<file path="config.mk">
export PLATFORM = asap7
export DESIGN_NAME = dsp_chain_accum
export DESIGN_NICKNAME = d
export VERILOG_FILES = /design/src/rtl/dsp_chain_accum.sv
export SDC_FILE = /design/constraint.sdc
export NUM_CORES = 1
export LEC_CHECK = 0
export BUFFER_PORTS_ARGS = -buffer_cell BUFx2_ASAP7_75t_R
export CORE_UTILIZATION = 62
export CORNER = BC
export CTS_CLUSTER_SIZE = 10
export DETAILED_ROUTE_END_ITERATION = 10
export PLACE_DENSITY = 0.85
export SYNTH_ARGS = -nofsm -noshare
export SYNTH_HDL_FRONTEND = slang
export SYNTH_SLANG_ARGS = --single-unit
</file>
<file path="constraint.sdc">
# times in ps, capacitances in fF
create_clock -name clk -period 865 [get_ports clk]
set_input_delay 173 -clock clk [delete_from_list [all_inputs] [get_ports clk]]
set_output_delay 173 -clock clk [all_outputs]
set_load 2 [all_outputs]
</file>
<file path="src/rtl/dsp_chain_accum.sv">
// Accumulates DSP cascade sums over a dot product, requantizes the final sum
// and buffers results in a small FIFO with credit-style issue throttling.
module dsp_chain_accum #(
   parameter int CHAINW = 64,
   parameter int ACCW   = 32,
   parameter int ODATAW = 8,
   parameter int LAT    = 3,
   parameter int DEPTH  = 4
) (
   input  logic              clk,
   input  logic              rst,
   input  logic              in_valid,
   input  logic              in_first,
   input  logic              in_last,
   output logic              in_ready,
   input  logic [CHAINW-1:0] chainin,
   input  logic [4:0]        shift,
   output logic              out_valid,
   input  logic              out_ready,
   output logic [ODATAW-1:0] out_data,
   output logic              err
);

   localparam int AW = (DEPTH > 1) ? $clog2(DEPTH) : 1;
   localparam int CW = $clog2(DEPTH + 1);

   typedef enum logic {IDLE, ACCUM} state_t;

   state_t                   state, state_n;
   logic [LAT-1:0]           dv, df, dl, dv_n, df_n, dl_n;
   logic signed [ACCW-1:0]   acc, acc_n, rq_sum, rq_sum_n, sample, addsum;
   logic signed [ACCW:0]     wide;
   logic                     rq_valid, rq_valid_n, errq, err_n;
   logic                     accept, push, pop, rdy, rdy_n;
   logic [AW-1:0]            wptr, rptr;
   logic [CW-1:0]            count, count_n;
   logic [15:0]              occ_n;
   logic signed [ACCW+1:0]   rnd, rx, shd, qmax, qmin;
   logic [ODATAW-1:0]        q;
   logic [ODATAW-1:0]        mem [DEPTH];
   logic                     chain_unused;

   assign chain_unused = ^chainin[CHAINW-1:ACCW];
   assign sample       = chainin[ACCW-1:0];
   assign accept       = in_valid & rdy;
   assign push         = rq_valid;
   assign out_valid    = (count != '0);
   assign pop          = out_valid & out_ready;
   assign in_ready     = rdy;
   assign err          = errq;
   assign out_data     = out_valid ? mem[rptr] : '0;

   // Saturating add of the new chain sample onto the running sum.
   always_comb begin
      wide   = {acc[ACCW-1], acc} + {sample[ACCW-1], sample};
      addsum = wide[ACCW-1:0];
      if (wide[ACCW] != wide[ACCW-1])
         addsum = wide[ACCW] ? {1'b1, {(ACCW-1){1'b0}}} : {1'b0, {(ACCW-1){1'b1}}};
   end

   always_comb begin
      dv_n    = '0;
      df_n    = '0;
      dl_n    = '0;
      dv_n[0] = accept;
      df_n[0] = accept & in_first;
      dl_n[0] = accept & in_last;
      for (int unsigned i = 1; i < LAT; i++) begin
         dv_n[i] = dv[i-1];
         df_n[i] = df[i-1];
         dl_n[i] = dl[i-1];
      end
   end

   always_comb begin
      state_n    = state;
      acc_n      = acc;
      err_n      = errq;
      rq_valid_n = 1'b0;
      rq_sum_n   = rq_sum;
      if (dv[LAT-1]) begin
         if (state == IDLE) begin
            acc_n = sample;
            if (!df[LAT-1]) err_n = 1'b1;
         end else if (df[LAT-1]) begin
            acc_n = sample;
            err_n = 1'b1;
         end else begin
            acc_n = addsum;
         end
         if (dl[LAT-1]) begin
            rq_valid_n = 1'b1;
            rq_sum_n   = acc_n;
            state_n    = IDLE;
         end else begin
            state_n = ACCUM;
         end
      end
   end

   // in_ready is registered from next-state occupancy so it matches the
   // current fifo_count + pending without a combinational path.
   always_comb begin
      count_n = count + CW'(push) - CW'(pop);
      occ_n   = 16'(count_n) + 16'(rq_valid_n);
      for (int unsigned i = 0; i < LAT; i++)
         occ_n = occ_n + 16'(dl_n[i]);
      rdy_n = (occ_n < 16'(DEPTH));
   end

   always_comb begin
      rnd = '0;
      if (shift != 5'd0)
         rnd = (ACCW+2)'(1) << (shift - 5'd1);
      rx   = {{2{rq_sum[ACCW-1]}}, rq_sum};
      rx   = rx + rnd;
      shd  = rx >>> shift;
      qmax = {{(ACCW+3-ODATAW){1'b0}}, {(ODATAW-1){1'b1}}};
      qmin = {{(ACCW+3-ODATAW){1'b1}}, {(ODATAW-1){1'b0}}};
      q    = shd[ODATAW-1:0];
      if (shd > qmax)      q = qmax[ODATAW-1:0];
      else if (shd < qmin) q = qmin[ODATAW-1:0];
   end

   always_ff @(posedge clk or negedge rst) begin
      if (!rst) begin
         state    <= IDLE;
         acc      <= '0;
         dv       <= '0;
         df       <= '0;
         dl       <= '0;
         rq_valid <= 1'b0;
         rq_sum   <= '0;
         wptr     <= '0;
         rptr     <= '0;
         count    <= '0;
         errq     <= 1'b0;
         rdy      <= 1'b1;
      end else begin
         state    <= state_n;
         acc      <= acc_n;
         dv       <= dv_n;
         df       <= df_n;
         dl       <= dl_n;
         rq_valid <= rq_valid_n;
         rq_sum   <= rq_sum_n;
         count    <= count_n;
         errq     <= err_n;
         rdy      <= rdy_n;
         if (push) wptr <= wptr + AW'(1);
         if (pop)  rptr <= rptr + AW'(1);
      end
   end

   always_ff @(posedge clk) begin
      if (push) mem[wptr] <= q;
   end

endmodule

</file>
==> results of run 1 <==
## logic make-up (layout without fill, tap and decap cells)
kind of cell | after synthesis | in the layout | share of synthesized area (%)
buffers and inverters | 258 | 247 | 7.418
adders and majority gates | 28 | 28 | 1.909
xor gates and xnor gates | 108 | 108 | 8.344
other | 1 | 84 | 0.02105
AOI/OAI and AO/OA | 584 | 584 | 35.33
and+or+nand+nor | 609 | 609 | 27.16
DFF | 116 | 116 | 19.82
## cell usage after synthesis (8+ instances only)
| cell type | n |
|---|---|
| OAI21x1_ASAP7_75t_R | 40 |
| BUFx3_ASAP7_75t_R | 8 |
| XOR2x2_ASAP7_75t_R | 21 |
| AO22x1_ASAP7_75t_R | 17 |
| MAJx2_ASAP7_75t_R | 24 |
| OR2x2_ASAP7_75t_R | 49 |
| AOI211x1_ASAP7_75t_R | 25 |
| AO211x2_ASAP7_75t_R | 23 |
| DFFASRHQNx1_ASAP7_75t_R | 84 |
| DFFHQNx1_ASAP7_75t_R | 32 |
| XNOR2x2_ASAP7_75t_R | 86 |
| BUFx2_ASAP7_75t_R | 92 |
| OAI22x1_ASAP7_75t_R | 16 |
| AND3x1_ASAP7_75t_R | 73 |
| AO32x2_ASAP7_75t_R | 12 |
| NAND2x1_ASAP7_75t_R | 89 |
| OR3x1_ASAP7_75t_R | 61 |
| OA21x2_ASAP7_75t_R | 79 |
| NOR3x1_ASAP7_75t_R | 12 |
| OA211x2_ASAP7_75t_R | 64 |
| OR5x1_ASAP7_75t_R | 8 |
| OA31x2_ASAP7_75t_R | 12 |
| INVx1_ASAP7_75t_R | 146 |
| AOI21x1_ASAP7_75t_R | 42 |
| AND4x1_ASAP7_75t_R | 35 |
| AO32x1_ASAP7_75t_R | 16 |
| OR4x1_ASAP7_75t_R | 37 |
| AO31x2_ASAP7_75t_R | 21 |
| AND2x2_ASAP7_75t_R | 125 |
| AND5x1_ASAP7_75t_R | 11 |
| AO21x1_ASAP7_75t_R | 162 |
| AO221x1_ASAP7_75t_R | 18 |
| NOR2x1_ASAP7_75t_R | 97 |
| AOI221x1_ASAP7_75t_R | 10 |
## registers in the layout, indices dropped and copies added, names as in the netlist, 3 cells and up
| name | cells |
|---|---|
| mem | 32 |
| dl | 3 |
| dv | 3 |
| acc | 32 |
| df | 3 |
| rq_sum | 32 |
| count | 3 |
## critical path: stages
cell and delay, ps:
BUFx2_ASAP7_75t_R 32, INVx3_ASAP7_75t_R 33, NAND2x1_ASAP7_75t_R 50, NOR2x1_ASAP7_75t_R 19, FAx1_ASAP7_75t_R 31, OA31x2_ASAP7_75t_R 31
OA21x2_ASAP7_75t_R 16, OR4x1_ASAP7_75t_R 25, AND3x2_ASAP7_75t_R 30, OA21x2_ASAP7_75t_R 25, OR3x1_ASAP7_75t_R 24, AOI21x1_ASAP7_75t_R 16
OR3x1_ASAP7_75t_R 24, AO33x2_ASAP7_75t_R 38, AOI22x1_ASAP7_75t_R 18, AO22x1_ASAP7_75t_R 26, AND5x1_ASAP7_75t_R 30, AND5x1_ASAP7_75t_R 32
AO31x2_ASAP7_75t_R 49, AO32x2_ASAP7_75t_R 35
## metrics by stage
step / worst slack [ps] / utilization, % / power (W)
2_1_floorplan: 186.8 / - / 0.001686
3_3_place_gp: 92.01 / 64.06 / 0.001797
3_5_place_dp: 86.57 / 64.06 / 0.001818
4_1_cts: 153.7 / 65.97 / 0.002093
5_1_grt: 130.0 / 65.97 / 0.002169
6_report: 134.6 / 65.97 / 0.002105
## area by class of cell
class                      count  area share, %
multi-input combinational   1329          69.38
sequential                   116          18.90
inverter                     149          3.032
timing repair buffer          66          2.296
clock buffer                  21          2.256
tap                          134          1.794
tie                           84          1.687
clock inverter                11         0.6493
## power groups by stage
stage / logic, W / registers [W] / clock network (W)
after floorplan: 0.00127 / 0.000415 / 0
after global placement: 0.00135 / 0.000445 / 0
after detailed placement: 0.00137 / 0.000447 / 0
after CTS: 0.00138 / 0.000443 / 0.000274
after global routing: 0.00144 / 0.000451 / 0.000282
final: 0.00139 / 0.000445 / 0.000274
## routing by layer
layer | up-vias | wire length [um] | global-route usage (%) | part of all wire, %
M3 | 1225 | 2429 | 29.48 | 53
M5 | 0 | 62 | 1.972 | 1.4
M1 | 6201 | - | - | -
M6 | 0 | 0 | 0 | 0
M7 | - | 0 | 0 | 0
M2 | 9072 | 1487 | 29.68 | 33
M4 | 76 | 564 | 2.849 | 12
## path summary, 6_finish.rpt
kind	slack, ps	cells after the start	to	from
min in group asynchronous	116	1	acc[9]	rst
setup reg to reg	304	18	mem[1][1]	rq_sum[0]
hold / removal	28	1	dv[1]	dv[0]
hold reg to reg	28	1	dv[1]	dv[0]
setup / recovery	135	20	mem[1][1]	shift[0]
max in group asynchronous	644	2	rq_sum[8]	rst
==> impl_summary.txt, run 1 <==
----------------------------------------------------
[Status]
  Status ... complete, no violations

[Floorplan]
  Vertical extent of the die ... 20.31 um
  Total Die Area ... 412.3 um^2
  Top-level port count ... 86
  Initial core utilization ... 62.92%
  Floorplan die width ... 20.31 um
  CORE AREA ... 330.2 um^2
  Cell Rows ... 67

[Timing]
  Normalized max-slew margin ... 31.70%
  Number of pins exceeding their max-slew limit in the final report ... 0
  Setup_tns ... 0 ps
  Slew at the pin closest to its max-slew limit ... ~220 ps
  Final clock skew ... 10.48 ps
  Final setup violation count ... 0
  Final hold violation count ... 0
  RSZ-0062 raised after global routing ... no
  Worst hold slack ... around 28 ps
  Minimum period implied by the final worst setup slack ... 730.4 ps
  Period utilisation layout ... 84.44%
  FMAX ... 1369 MHz

[Drt]
  Pre-Repair DR Iteration Count ... 4
  Iteration-0 DRC Markers ... 485
  DRC ... 0
  Total wirelength of the detailed-routed design ... 4544 um
  Final antenna-violating net count ... 0
  Via-per-instance ratio ... a little under 9
  Via Count ... ~17000
  WL per Instance ... 2.379 um

[Power and ir drop]
  Leak ... between 100 and 150 nW
  Net switching power ... between 0.0008 and 0.0009 W
  Logic pwr share ... 65.9%
  Power Internal ... ~0.0012 W
  Clk pwr share ... 13.0%
  Largest vdd supply drop ... 2.704 mV
  Sequential group share of total power ... 21.1%
  Total power divided by cell area ... 9664 nW/um^2
  Net switching fraction of the power ... 42.53%

[Finish]
  Relative area change from synthesis to final layout ... 4.842%
  Number of nets in the finished design ... 1842
  Most used cells in the layout excluding fill and tap cells ... 162 x AO21x1_ASAP7_75t_R, 146 x INVx1_ASAP7_75t_R, 125 x AND2x2_ASAP7_75t_R
  Share of final-layout standard cells stronger than drive strength 1 ... 36.20%
  Area taken by multi-input logic gates ... 151.1 um^2
  Cell area after layout ... 217.8 um^2
  Number of antenna repair diodes ... 0
  Non-filler instance count after layout ... 1910
  Most common library cell in the layout ignoring fill and taps ... AO21x1_ASAP7_75t_R
  Area taken by flip-flops and latches ... 41.17 um^2
  Filler cell count in the final layout ... 1644

[Worst setup path]
  Worst Setup Start Kind ... input port
  Signal arrival time at the worst endpoint ... 788 ps
  Critical path peak fanout ... 28
  Req. time, crit path ... about 920 ps
  Nature of the critical path endpoint ... register
  Kind of critical path ... input port to register

[Job]
  Max_cap viols ... 0

[CTS]
  Number of levels in the clock H-tree ... 4
  CTS buffer count ... 17
  CTS tree ... built
  Clock-pin slew on the worst setup and hold paths ... 12 ps
  Number of gates given a new drive strength after cts ... 0
  Hold buffer count at CTS ... 0
  Clk sinks ... about 120
  Setup bufs post-CTS ... 0
  Library cell used as clock root buffer ... BUFx4_ASAP7_75t_R
  Latest clock arrival within the worst-skew pair ... 69 ps
  CTS max path bufs ... 2

[Global route]
  GR Overflow Total ... 0
  Pin count of the biggest net entering global routing ... 58
  Via count of the first global-routing pass ... 14700
  Tot GR Track Use ... a little over an eighth
  First-pass GRT wire length ... 7207 um

[Yosys]
  Top area cells in the synthesized netlist ... DFFASRHQNx1_ASAP7_75t_R 15%, AO21x1_ASAP7_75t_R 6.8%, XNOR2x2_ASAP7_75t_R 6.6%
  Top cell type by total area after synthesis ... DFFASRHQNx1_ASAP7_75t_R
  Synth Instances ... 1704
  Flip-flop cell with the highest count after synthesis ... DFFASRHQNx1_ASAP7_75t_R
  Fraction of the yosys area taken by sequential cells ... 19.82%
  Flops & latches, synth ... 116
  Unique masters post-synth ... 58
  Number of warnings issued by yosys ... 1
  Synth Cell Area ... approximately 210 um^2
  Async S/R FF share, synth ... approximately 72%
  Post-Synthesis Mean Instance Area ... 0.1219 um^2
  Top-area cell type share of the netlist area ... between 10% and 20%

[Place]
  Placed Cells incl. Taps ... around 1900
  DP HPWL ... about 3500 um
  Post-place instance area ... roughly 210 um^2
  Final RePlAce weighted congestion ... roughly 0.61
  Buffers on Ports ... 53

[Worst hold path]
  Worst hold-check path type ... register to register

----------------------------------------------------
(Power assumes the default switching activity.)
==> run 2, diff against run 1 <==
Settings changed: CORE_UTILIZATION 62 to 57, PLACE_DENSITY 0.85 to 0.82.
Clock period 865 ps to 630 ps, I/O delays scaled along.
==> run 2 against run 1 <==
Register-to-register slack got worse by 180 ps; sequential power increased by 37%; sequential share of layout area decreased by 0.70 points; core utilization decreased by 3.2 points; critical path depth decreased by 2; first-iteration DRC count increased by 12%; critical path type unchanged; final cell count increased by 5.3%; non-clock buffer count increased by 96; global-route usage decreased by 0.79 points; largest cell class unchanged.
==> impl_summary.txt, run 2 (synthesis results as in run 1) <==
----------------------------------------------------
[Timing]
  Minimum period implied by the final worst setup slack ... 565.5 ps
  Worst hold slack ... 31.69 ps (+4.136 ps)
  Final hold violation count ... 0 (unchanged)
  Slew at the pin closest to its max-slew limit ... 219.2 ps (+0.6212 ps)
  RSZ-0062 raised after global routing ... no
  FMAX ... 1769 MHz
  Setup_tns ... 0 ps (unchanged)
  Period utilisation layout ... 89.75%
  Number of pins exceeding their max-slew limit in the final report ... 0 (unchanged)
  Normalized max-slew margin ... 31.51% (-0.19 points)
  Final clock skew ... 9.108 ps (-1.373 ps)
  Worst-case setup margin in the final layout ... 64.55 ps (-70.08 ps)
  Final setup violation count ... 0 (unchanged)

[Floorplan]
  Floorplan die width ... 21.09 um (+3.9%)
  Top-level port count ... 86 (unchanged)
  Cell Rows ... 70 (+4.5%)
  Initial core utilization ... 57.67% (-5.3 points)
  Total Die Area ... 444.8 um^2 (+7.9%)
  Vertical extent of the die ... 21.09 um (+3.9%)
  CORE AREA ... 360.3 um^2 (+9.1%)

[Power and ir drop]
  Sequential group share of total power ... 20.8% (-0.3 points)
  Power Internal ... 0.001693 W (+40%)
  Total power divided by cell area ... 12980 nW/um^2 (+34%)
  Net switching fraction of the power ... 42.31% (-0.22 points)
  Logic pwr share ... 67.5% (+1.6 points)
  Net switching power ... 0.001242 W (+39%)
  Leak ... 138.7 nW (+7.0%)
  Largest vdd supply drop ... 3.774 mV (+40%)
  Clk pwr share ... 11.7% (-1.3 points)

[Worst setup path]
  WP buf/inv ... 3 (+1)
  Critical path peak fanout ... 14 (-50%)
  Slowest cell on the critical path ... OR5x1_ASAP7_75t_R
  CP top delay family ... simple AND/OR/NAND/NOR gates
  Most Frequent Cell on Critical Path ... OR5x1_ASAP7_75t_R
  Nature of the critical path endpoint ... register
  Kind of critical path ... input port to register
  Req. time, crit path ... 689 ps (-233 ps)
  CP max stage delay ... 41 ps (-9 ps)
  Worst Setup Start Kind ... input port
  Cell-by-cell listing of the critical path ... BUFx2 > INVx1 > OR5x1 > XOR2x2 > AND4x1 > AO221x1 > AO21x1 > BUFx3 > NAND2x1 > AND4x1 > OR5x1 > AO32x1 > AO21x1 > OR5x1 > OR5x1 > AO211x2 > OR4x1 > AO32x2
  Signal arrival time at the worst endpoint ... 625 ps (-163 ps)

[Worst hold path]
  Worst hold-check path type ... register to register

[Status]
  Status ... complete, no violations

[Place]
  Buffers on Ports ... 53 (unchanged)
  Final RePlAce weighted congestion ... 0.6151 (+0.94%)
  Setup slack at placement ... 1.368 ps (-85.20 ps)
  DP HPWL ... 3719 um (+6.9%)
  Post-place instance area ... 220.8 um^2 (+4.4%)

[Drt]
  Iteration-0 DRC Markers ... 542 (+12%)
  WL per Instance ... 2.339 um (-1.7%)
  Via Count ... 16980 (+2.4%)
  DRC ... 0 (unchanged)
  Final antenna-violating net count ... 0 (unchanged)
  WL M3 ... 2500 um (+2.9%)
  Highest metal layer with signal wires ... M5
  M4 WL ... 507 um (-10%)
  Via-per-instance ratio ... 8.437 (-2.8%)
  M2 wire length ... 1614 um (+8.5%)
  Pre-Repair DR Iteration Count ... 4 (unchanged)
  Total wirelength of the detailed-routed design ... 4706 um (+3.6%)

[CTS]
  Latest clock arrival within the worst-skew pair ... 69 ps (about the same)
  Number of levels in the clock H-tree ... 4 (unchanged)
  CTS max path bufs ... 2 (unchanged)
  CTS tree ... built
  Setup bufs post-CTS ... 0 (unchanged)
  CTS buffer count ... 17 (unchanged)
  Hold buffer count at CTS ... 0 (unchanged)
  Clock-pin slew on the worst setup and hold paths ... 11 ps (about the same)
  Number of gates given a new drive strength after cts ... 0 (unchanged)
  Clk sinks ... 116 (unchanged)
  Library cell used as clock root buffer ... BUFx4_ASAP7_75t_R

[Global route]
  Tot GR Track Use ... 12.51% (-0.79 points)
  Via count of the first global-routing pass ... 15260 (+3.8%)
  Pin count of the biggest net entering global routing ... 57 (-1.7%)
  First-pass GRT wire length ... 7463 um (+3.6%)
  GR Overflow Total ... 0 (unchanged)

[Finish]
  Cell area after layout ... 226.2 um^2 (+3.8%)
  Most common library cell in the layout ignoring fill and taps ... AO21x1_ASAP7_75t_R
  Most used cells in the layout excluding fill and tap cells ... 162 x AO21x1_ASAP7_75t_R, 146 x INVx1_ASAP7_75t_R, 125 x AND2x2_ASAP7_75t_R
  Registers with the highest flip-flop counts ... acc (32), mem (32), rq_sum (32)
  Relative area change from synthesis to final layout ... 8.849%
  Post-route core utilization ... 62.77% (-3.2 points)
  Share of final-layout standard cells stronger than drive strength 1 ... 39.48% (+3.3 points)
  Number of nets in the finished design ... 1938 (+5.2%)
  Number of antenna repair diodes ... 0 (unchanged)

[Job]
  Max_cap viols ... 0 (unchanged)

----------------------------------------------------
run 2: changes by cell type in the layout (fill, tap and decap cells not counted), sizes merged:
cell and delta:
BUF +97, INV +1, CKINVDC -2
run 2: per-layer routing:
layer  global-route usage, %  vias up
M1                         -     6393
M2                     28.30     9335
M3                     27.61     1165
M4                     2.072       83
M5                     2.211        0
M6                         0        0
M7                         0        -
run 2: power by group through the flow:
stage          registers (W)  logic, W  clock network, W
2_1_floorplan       0.000570   0.00175                 0
3_3_place_gp        0.000611   0.00193                 0
3_5_place_dp        0.000614   0.00196                 0
4_1_cts             0.000608   0.00196          0.000346
5_1_grt             0.000619   0.00205          0.000357
6_report            0.000611   0.00198          0.000344
run 2: final timing paths:
| kind | start | to | slack, ps | cells past startpoint |
|---|---|---|---|---|
| worst min register to register | df[0] | df[1] | 32 | 1 |
| worst max register to register | rq_sum[0] | mem[2][6] | 124 | 18 |
| worst min-delay path | df[0] | df[1] | 32 | 1 |
| max in group asynchronous | rst | in_ready | 414 | 2 |
| worst max-delay path | shift[1] | mem[2][6] | 65 | 18 |
| min in group asynchronous | rst | acc[21] | 88 | 1 |
run 2: stage by stage:
step / total power, W / std cells
2_1_floorplan: 0.002315 / 1787
3_3_place_gp: 0.002545 / 1980
3_5_place_dp: 0.002573 / 1980
4_1_cts: 0.002919 / 2012
5_1_grt: 0.003024 / 2012
6_report: 0.002935 / 2012
run 2: final cells by class:
type | count | area [um^2]
clock inverters | 10 | 0.8456
tie cells | 84 | 3.674
flip-flops and latches | 116 | 41.17
well taps | 140 | 4.082
repair buffers | 162 | 14.10
clock buffers | 22 | 4.534
fillers | 1786 | 134.1
inverters | 149 | 6.605
multi-input cells | 1329 | 151.1
==> run 3, diff against run 2 <==
Settings changed: ABC_AREA from default to 1, HOLD_SLACK_MARGIN from default to 3.0, PLACE_DENSITY 0.82 to 0.8.
==> run 3 against run 2 <==
Largest power group unchanged; combinational power increased by 28%; maximum frequency decreased by 7.4%; critical path type unchanged; first-iteration DRC count decreased by 38%.
==> impl_summary.txt, run 3 <==
----------------------------------------------------
[Status]
  Status ... complete, no violations

[Worst setup path]
  Signal arrival time at the worst endpoint ... 656 ps (+32 ps)
  Most Frequent Cell on Critical Path ... AOI21x1_ASAP7_75t_R
  Slowest cell on the critical path ... NAND2x2_ASAP7_75t_R
  Kind of critical path ... input port to register
  Req. time, crit path ... 676 ps (-14 ps)
  CP max stage delay ... 43 ps (+3 ps)
  Worst Setup Start Kind ... input port
  Critical path peak fanout ... 9 (-5)
  Nature of the critical path endpoint ... register

[CTS]
  CTS buffer count ... 17 (unchanged)
  Latest clock arrival within the worst-skew pair ... 63 ps (-5 ps)
  Number of gates given a new drive strength after cts ... 0 (unchanged)
  Clk sinks ... 116 (unchanged)
  Setup bufs post-CTS ... 0 (unchanged)
  Number of levels in the clock H-tree ... 4 (unchanged)
  Clock-pin slew on the worst setup and hold paths ... 11 ps (about the same)
  Library cell used as clock root buffer ... BUFx4_ASAP7_75t_R
  Hold buffer count at CTS ... 0 (unchanged)
  CTS max path bufs ... 2 (unchanged)
  CTS tree ... built

[Drt]
  Via Count ... 18590 (+9.5%)
  M2 wire length ... 1856 um (+15%)
  Final antenna-violating net count ... 0 (unchanged)
  Total wirelength of the detailed-routed design ... 5431 um (+15%)
  M4 WL ... 570 um (+12%)
  Iteration-0 DRC Markers ... 338 (-38%)
  Pre-Repair DR Iteration Count ... 4 (unchanged)
  DRC ... 0 (unchanged)
  WL per Instance ... 2.286 um (-2.3%)
  Via-per-instance ratio ... 7.823 (-7.3%)
  WL M3 ... 2874 um (+15%)

[Timing]
  Worst hold slack ... 28.96 ps (-2.731 ps)
  Period utilisation layout ... 96.93% (+7.2 points)
  Normalized max-slew margin ... 23.54% (-8.0 points)
  Final setup violation count ... 0 (unchanged)
  RSZ-0062 raised after global routing ... no
  Number of pins exceeding their max-slew limit in the final report ... 0 (unchanged)
  Final clock skew ... 4.772 ps (-4.335 ps)
  Minimum period implied by the final worst setup slack ... 610.7 ps (+45.24 ps)
  Final hold violation count ... 0 (unchanged)
  FMAX ... 1637 MHz (-7.4%)
  Slew at the pin closest to its max-slew limit ... 244.7 ps (+25.50 ps)
  Worst-case setup margin in the final layout ... 19.31 ps (-45.24 ps)

[Power and ir drop]
  Leak ... 154.8 nW (+12%)
  Overall Power ... 0.003460 W (+18%)
  Largest vdd supply drop ... 3.789 mV (+0.39%)
  Total power divided by cell area ... 13330 nW/um^2 (+2.7%)

[Finish]
  Most used cells in the layout excluding fill and tap cells ... 421 x AOI21x1_ASAP7_75t_R, 244 x OAI21x1_ASAP7_75t_R, 241 x NOR2x1_ASAP7_75t_R
  Filler cell count in the final layout ... 2070 (+16%)
  Registers with the highest flip-flop counts ... acc (32), mem (32), rq_sum (32)
  Number of antenna repair diodes ... 0 (unchanged)
  Cell area after layout ... 259.6 um^2 (+15%)
  Relative area change from synthesis to final layout ... 7.213%
  Area taken by flip-flops and latches ... 41.17 um^2 (unchanged)
  Number of nets in the finished design ... 2290 (+18%)
  Share of final-layout standard cells stronger than drive strength 1 ... 19.74% (-20 points)
  Area taken by multi-input logic gates ... 182.5 um^2 (+21%)
  Most common library cell in the layout ignoring fill and taps ... AOI21x1_ASAP7_75t_R

[Yosys]
  Flip-flop cell with the highest count after synthesis ... DFFASRHQNx1_ASAP7_75t_R
  Number of warnings issued by yosys ... 1 (unchanged)
  Post-Synthesis Mean Instance Area ... 0.1172 um^2 (-3.9%)
  Post-synthesis share of cell area spent on full adders, half adders and majority gates ... 0.6623% (-1.2 points)
  Most instantiated cells after synthesis ... 421 x AOI21x1_ASAP7_75t_R, 244 x OAI21x1_ASAP7_75t_R, 242 x NOR2x1_ASAP7_75t_R, 228 x INVx1_ASAP7_75t_R, 168 x NAND2x1_ASAP7_75t_R
  Cell with the most instances after synthesis ... AOI21x1_ASAP7_75t_R
  Synth Cell Area ... 242.2 um^2 (+17%)
  Post-synthesis compound-gate area fraction ... 39.67% (+4.3 points)
  Xor and xnor area share after synthesis ... 6.755% (-1.6 points)
  Unique masters post-synth ... 45 (-22%)
  Flops & latches, synth ... 116 (unchanged)
  Largest family of logic cells by synthesized area ... compound AO/OA/AOI/OAI gates
  Synth Instances ... 2067 (+21%)
  Top-area cell type share of the netlist area ... 20.28% (+5.0 points)
  Fraction of the yosys area taken by sequential cells ... 17.00% (-2.8 points)
  Async S/R FF share, synth ... 72.41% (unchanged)
  Top area cells in the synthesized netlist ... AOI21x1_ASAP7_75t_R 20%, DFFASRHQNx1_ASAP7_75t_R 13%, OAI21x1_ASAP7_75t_R 12%
  Top cell type by total area after synthesis ... AOI21x1_ASAP7_75t_R
  Share of synthesized cell area in and, or, nand and nor gates ... 28.25% (+1.1 points)

[Job]
  Max_cap viols ... 0 (unchanged)

[Floorplan]
  CORE AREA ... 422.2 um^2 (+17%)
  Total Die Area ... 511.3 um^2 (+15%)
  Initial core utilization ... 57.36% (-0.31 points)
  Cell Rows ... 76 (+8.6%)
  Vertical extent of the die ... 22.61 um (+7.2%)
  Top-level port count ... 86 (unchanged)
  Floorplan die width ... 22.61 um (+7.2%)

[Global route]
  First-pass GRT wire length ... 8652 um (+16%)
  Pin count of the biggest net entering global routing ... 52 (-8.8%)
  Tot GR Track Use ... 13.08% (+0.57 points)
  GR Overflow Total ... 0 (unchanged)
  Via count of the first global-routing pass ... 17070 (+12%)

[Place]
  Setup slack at placement ... -25.04 ps (-26.41 ps)
  DP HPWL ... 4543 um (+22%)
  Post-place instance area ... 253.7 um^2 (+15%)
  Final RePlAce weighted congestion ... 0.6273 (+2.0%)
  Buffers on Ports ... 53 (unchanged)

[Worst hold path]
  Worst hold-check path type ... register to register

----------------------------------------------------
run 3: changes by cell type after synthesis, moves of 54 or more:
| cell | delta |
|---|---|
| AOI21x1_ASAP7_75t_R | +379 |
| NAND2x1_ASAP7_75t_R | +79 |
| NOR2x1_ASAP7_75t_R | +145 |
| AO21x1_ASAP7_75t_R | -64 |
| INVx1_ASAP7_75t_R | +82 |
| OA211x2_ASAP7_75t_R | -61 |
| OR3x1_ASAP7_75t_R | -57 |
| NAND3x1_ASAP7_75t_R | +54 |
| OA21x2_ASAP7_75t_R | -62 |
| OAI21x1_ASAP7_75t_R | +204 |
run 3: cell type report:
class | count | area share [%]
multi-input cells | 1619 | 70.29
flip-flops and latches | 116 | 15.86
repair buffers | 134 | 4.330
clock buffers | 20 | 1.679
well taps | 152 | 1.707
inverters | 239 | 4.127
tie cells | 84 | 1.415
clock inverters | 12 | 0.5952
run 3: cells by family (layout without fill, tap and decap cells):
logic type,Yosys count,in the layout
AND/OR/NAND/NOR,672,672
AO/OA/AOI/OAI,835,835
adder cells (fa/ha/maj),10,10
buffers and inverters,331,405
flip-flops,116,116
XOR/XNOR,102,102
other,1,84
run 3: power breakdown:
part	total, W	internal, W	switching (W)
combinational	0.00253	0.000997	0.00154
clock	0.000347	0.000209	0.000138
sequential	0.000581	0.000462	0.000119
total	0.00346	0.00167	0.00179
run 3: through the flow:
stage	TNS, ps	instances	util [%]
after floorplan	0	2150	-
after global placement	-338.3	2344	60.10
after detailed placement	-627.2	2344	60.10
after CTS	0	2376	61.50
after global routing	0	2376	61.50
final	0	2376	61.50
run 3: final timing paths:
check	slack, ps	from	cells after the start	end
max in group asynchronous	460	rst	2	rq_sum[8]
min in group asynchronous	82	rst	1	acc[0]
max reg2reg	129	rq_sum[0]	24	mem[1][0]
min	29	dv[0]	1	dv[1]
max	19	shift[1]	27	mem[1][0]
min reg2reg	29	dv[0]	1	dv[1]
run 3: metal layers:
metal | up-vias | part of all wire (%) | GRT usage (%)
M7 | - | 0 | 0
M6 | 0 | 0 | 0
M5 | 0 | 2.4 | 2.436
M4 | 106 | 10 | 2.026
M3 | 1141 | 53 | 28.61
M2 | 10220 | 34 | 29.96
M1 | 7116 | - | -
run 3: critical path: cells and delay by family:
kind	cells	cell delay, ps
buffers and inverters	3	43
and+or+nand+nor	13	240
AOI/OAI and AO/OA	11	225
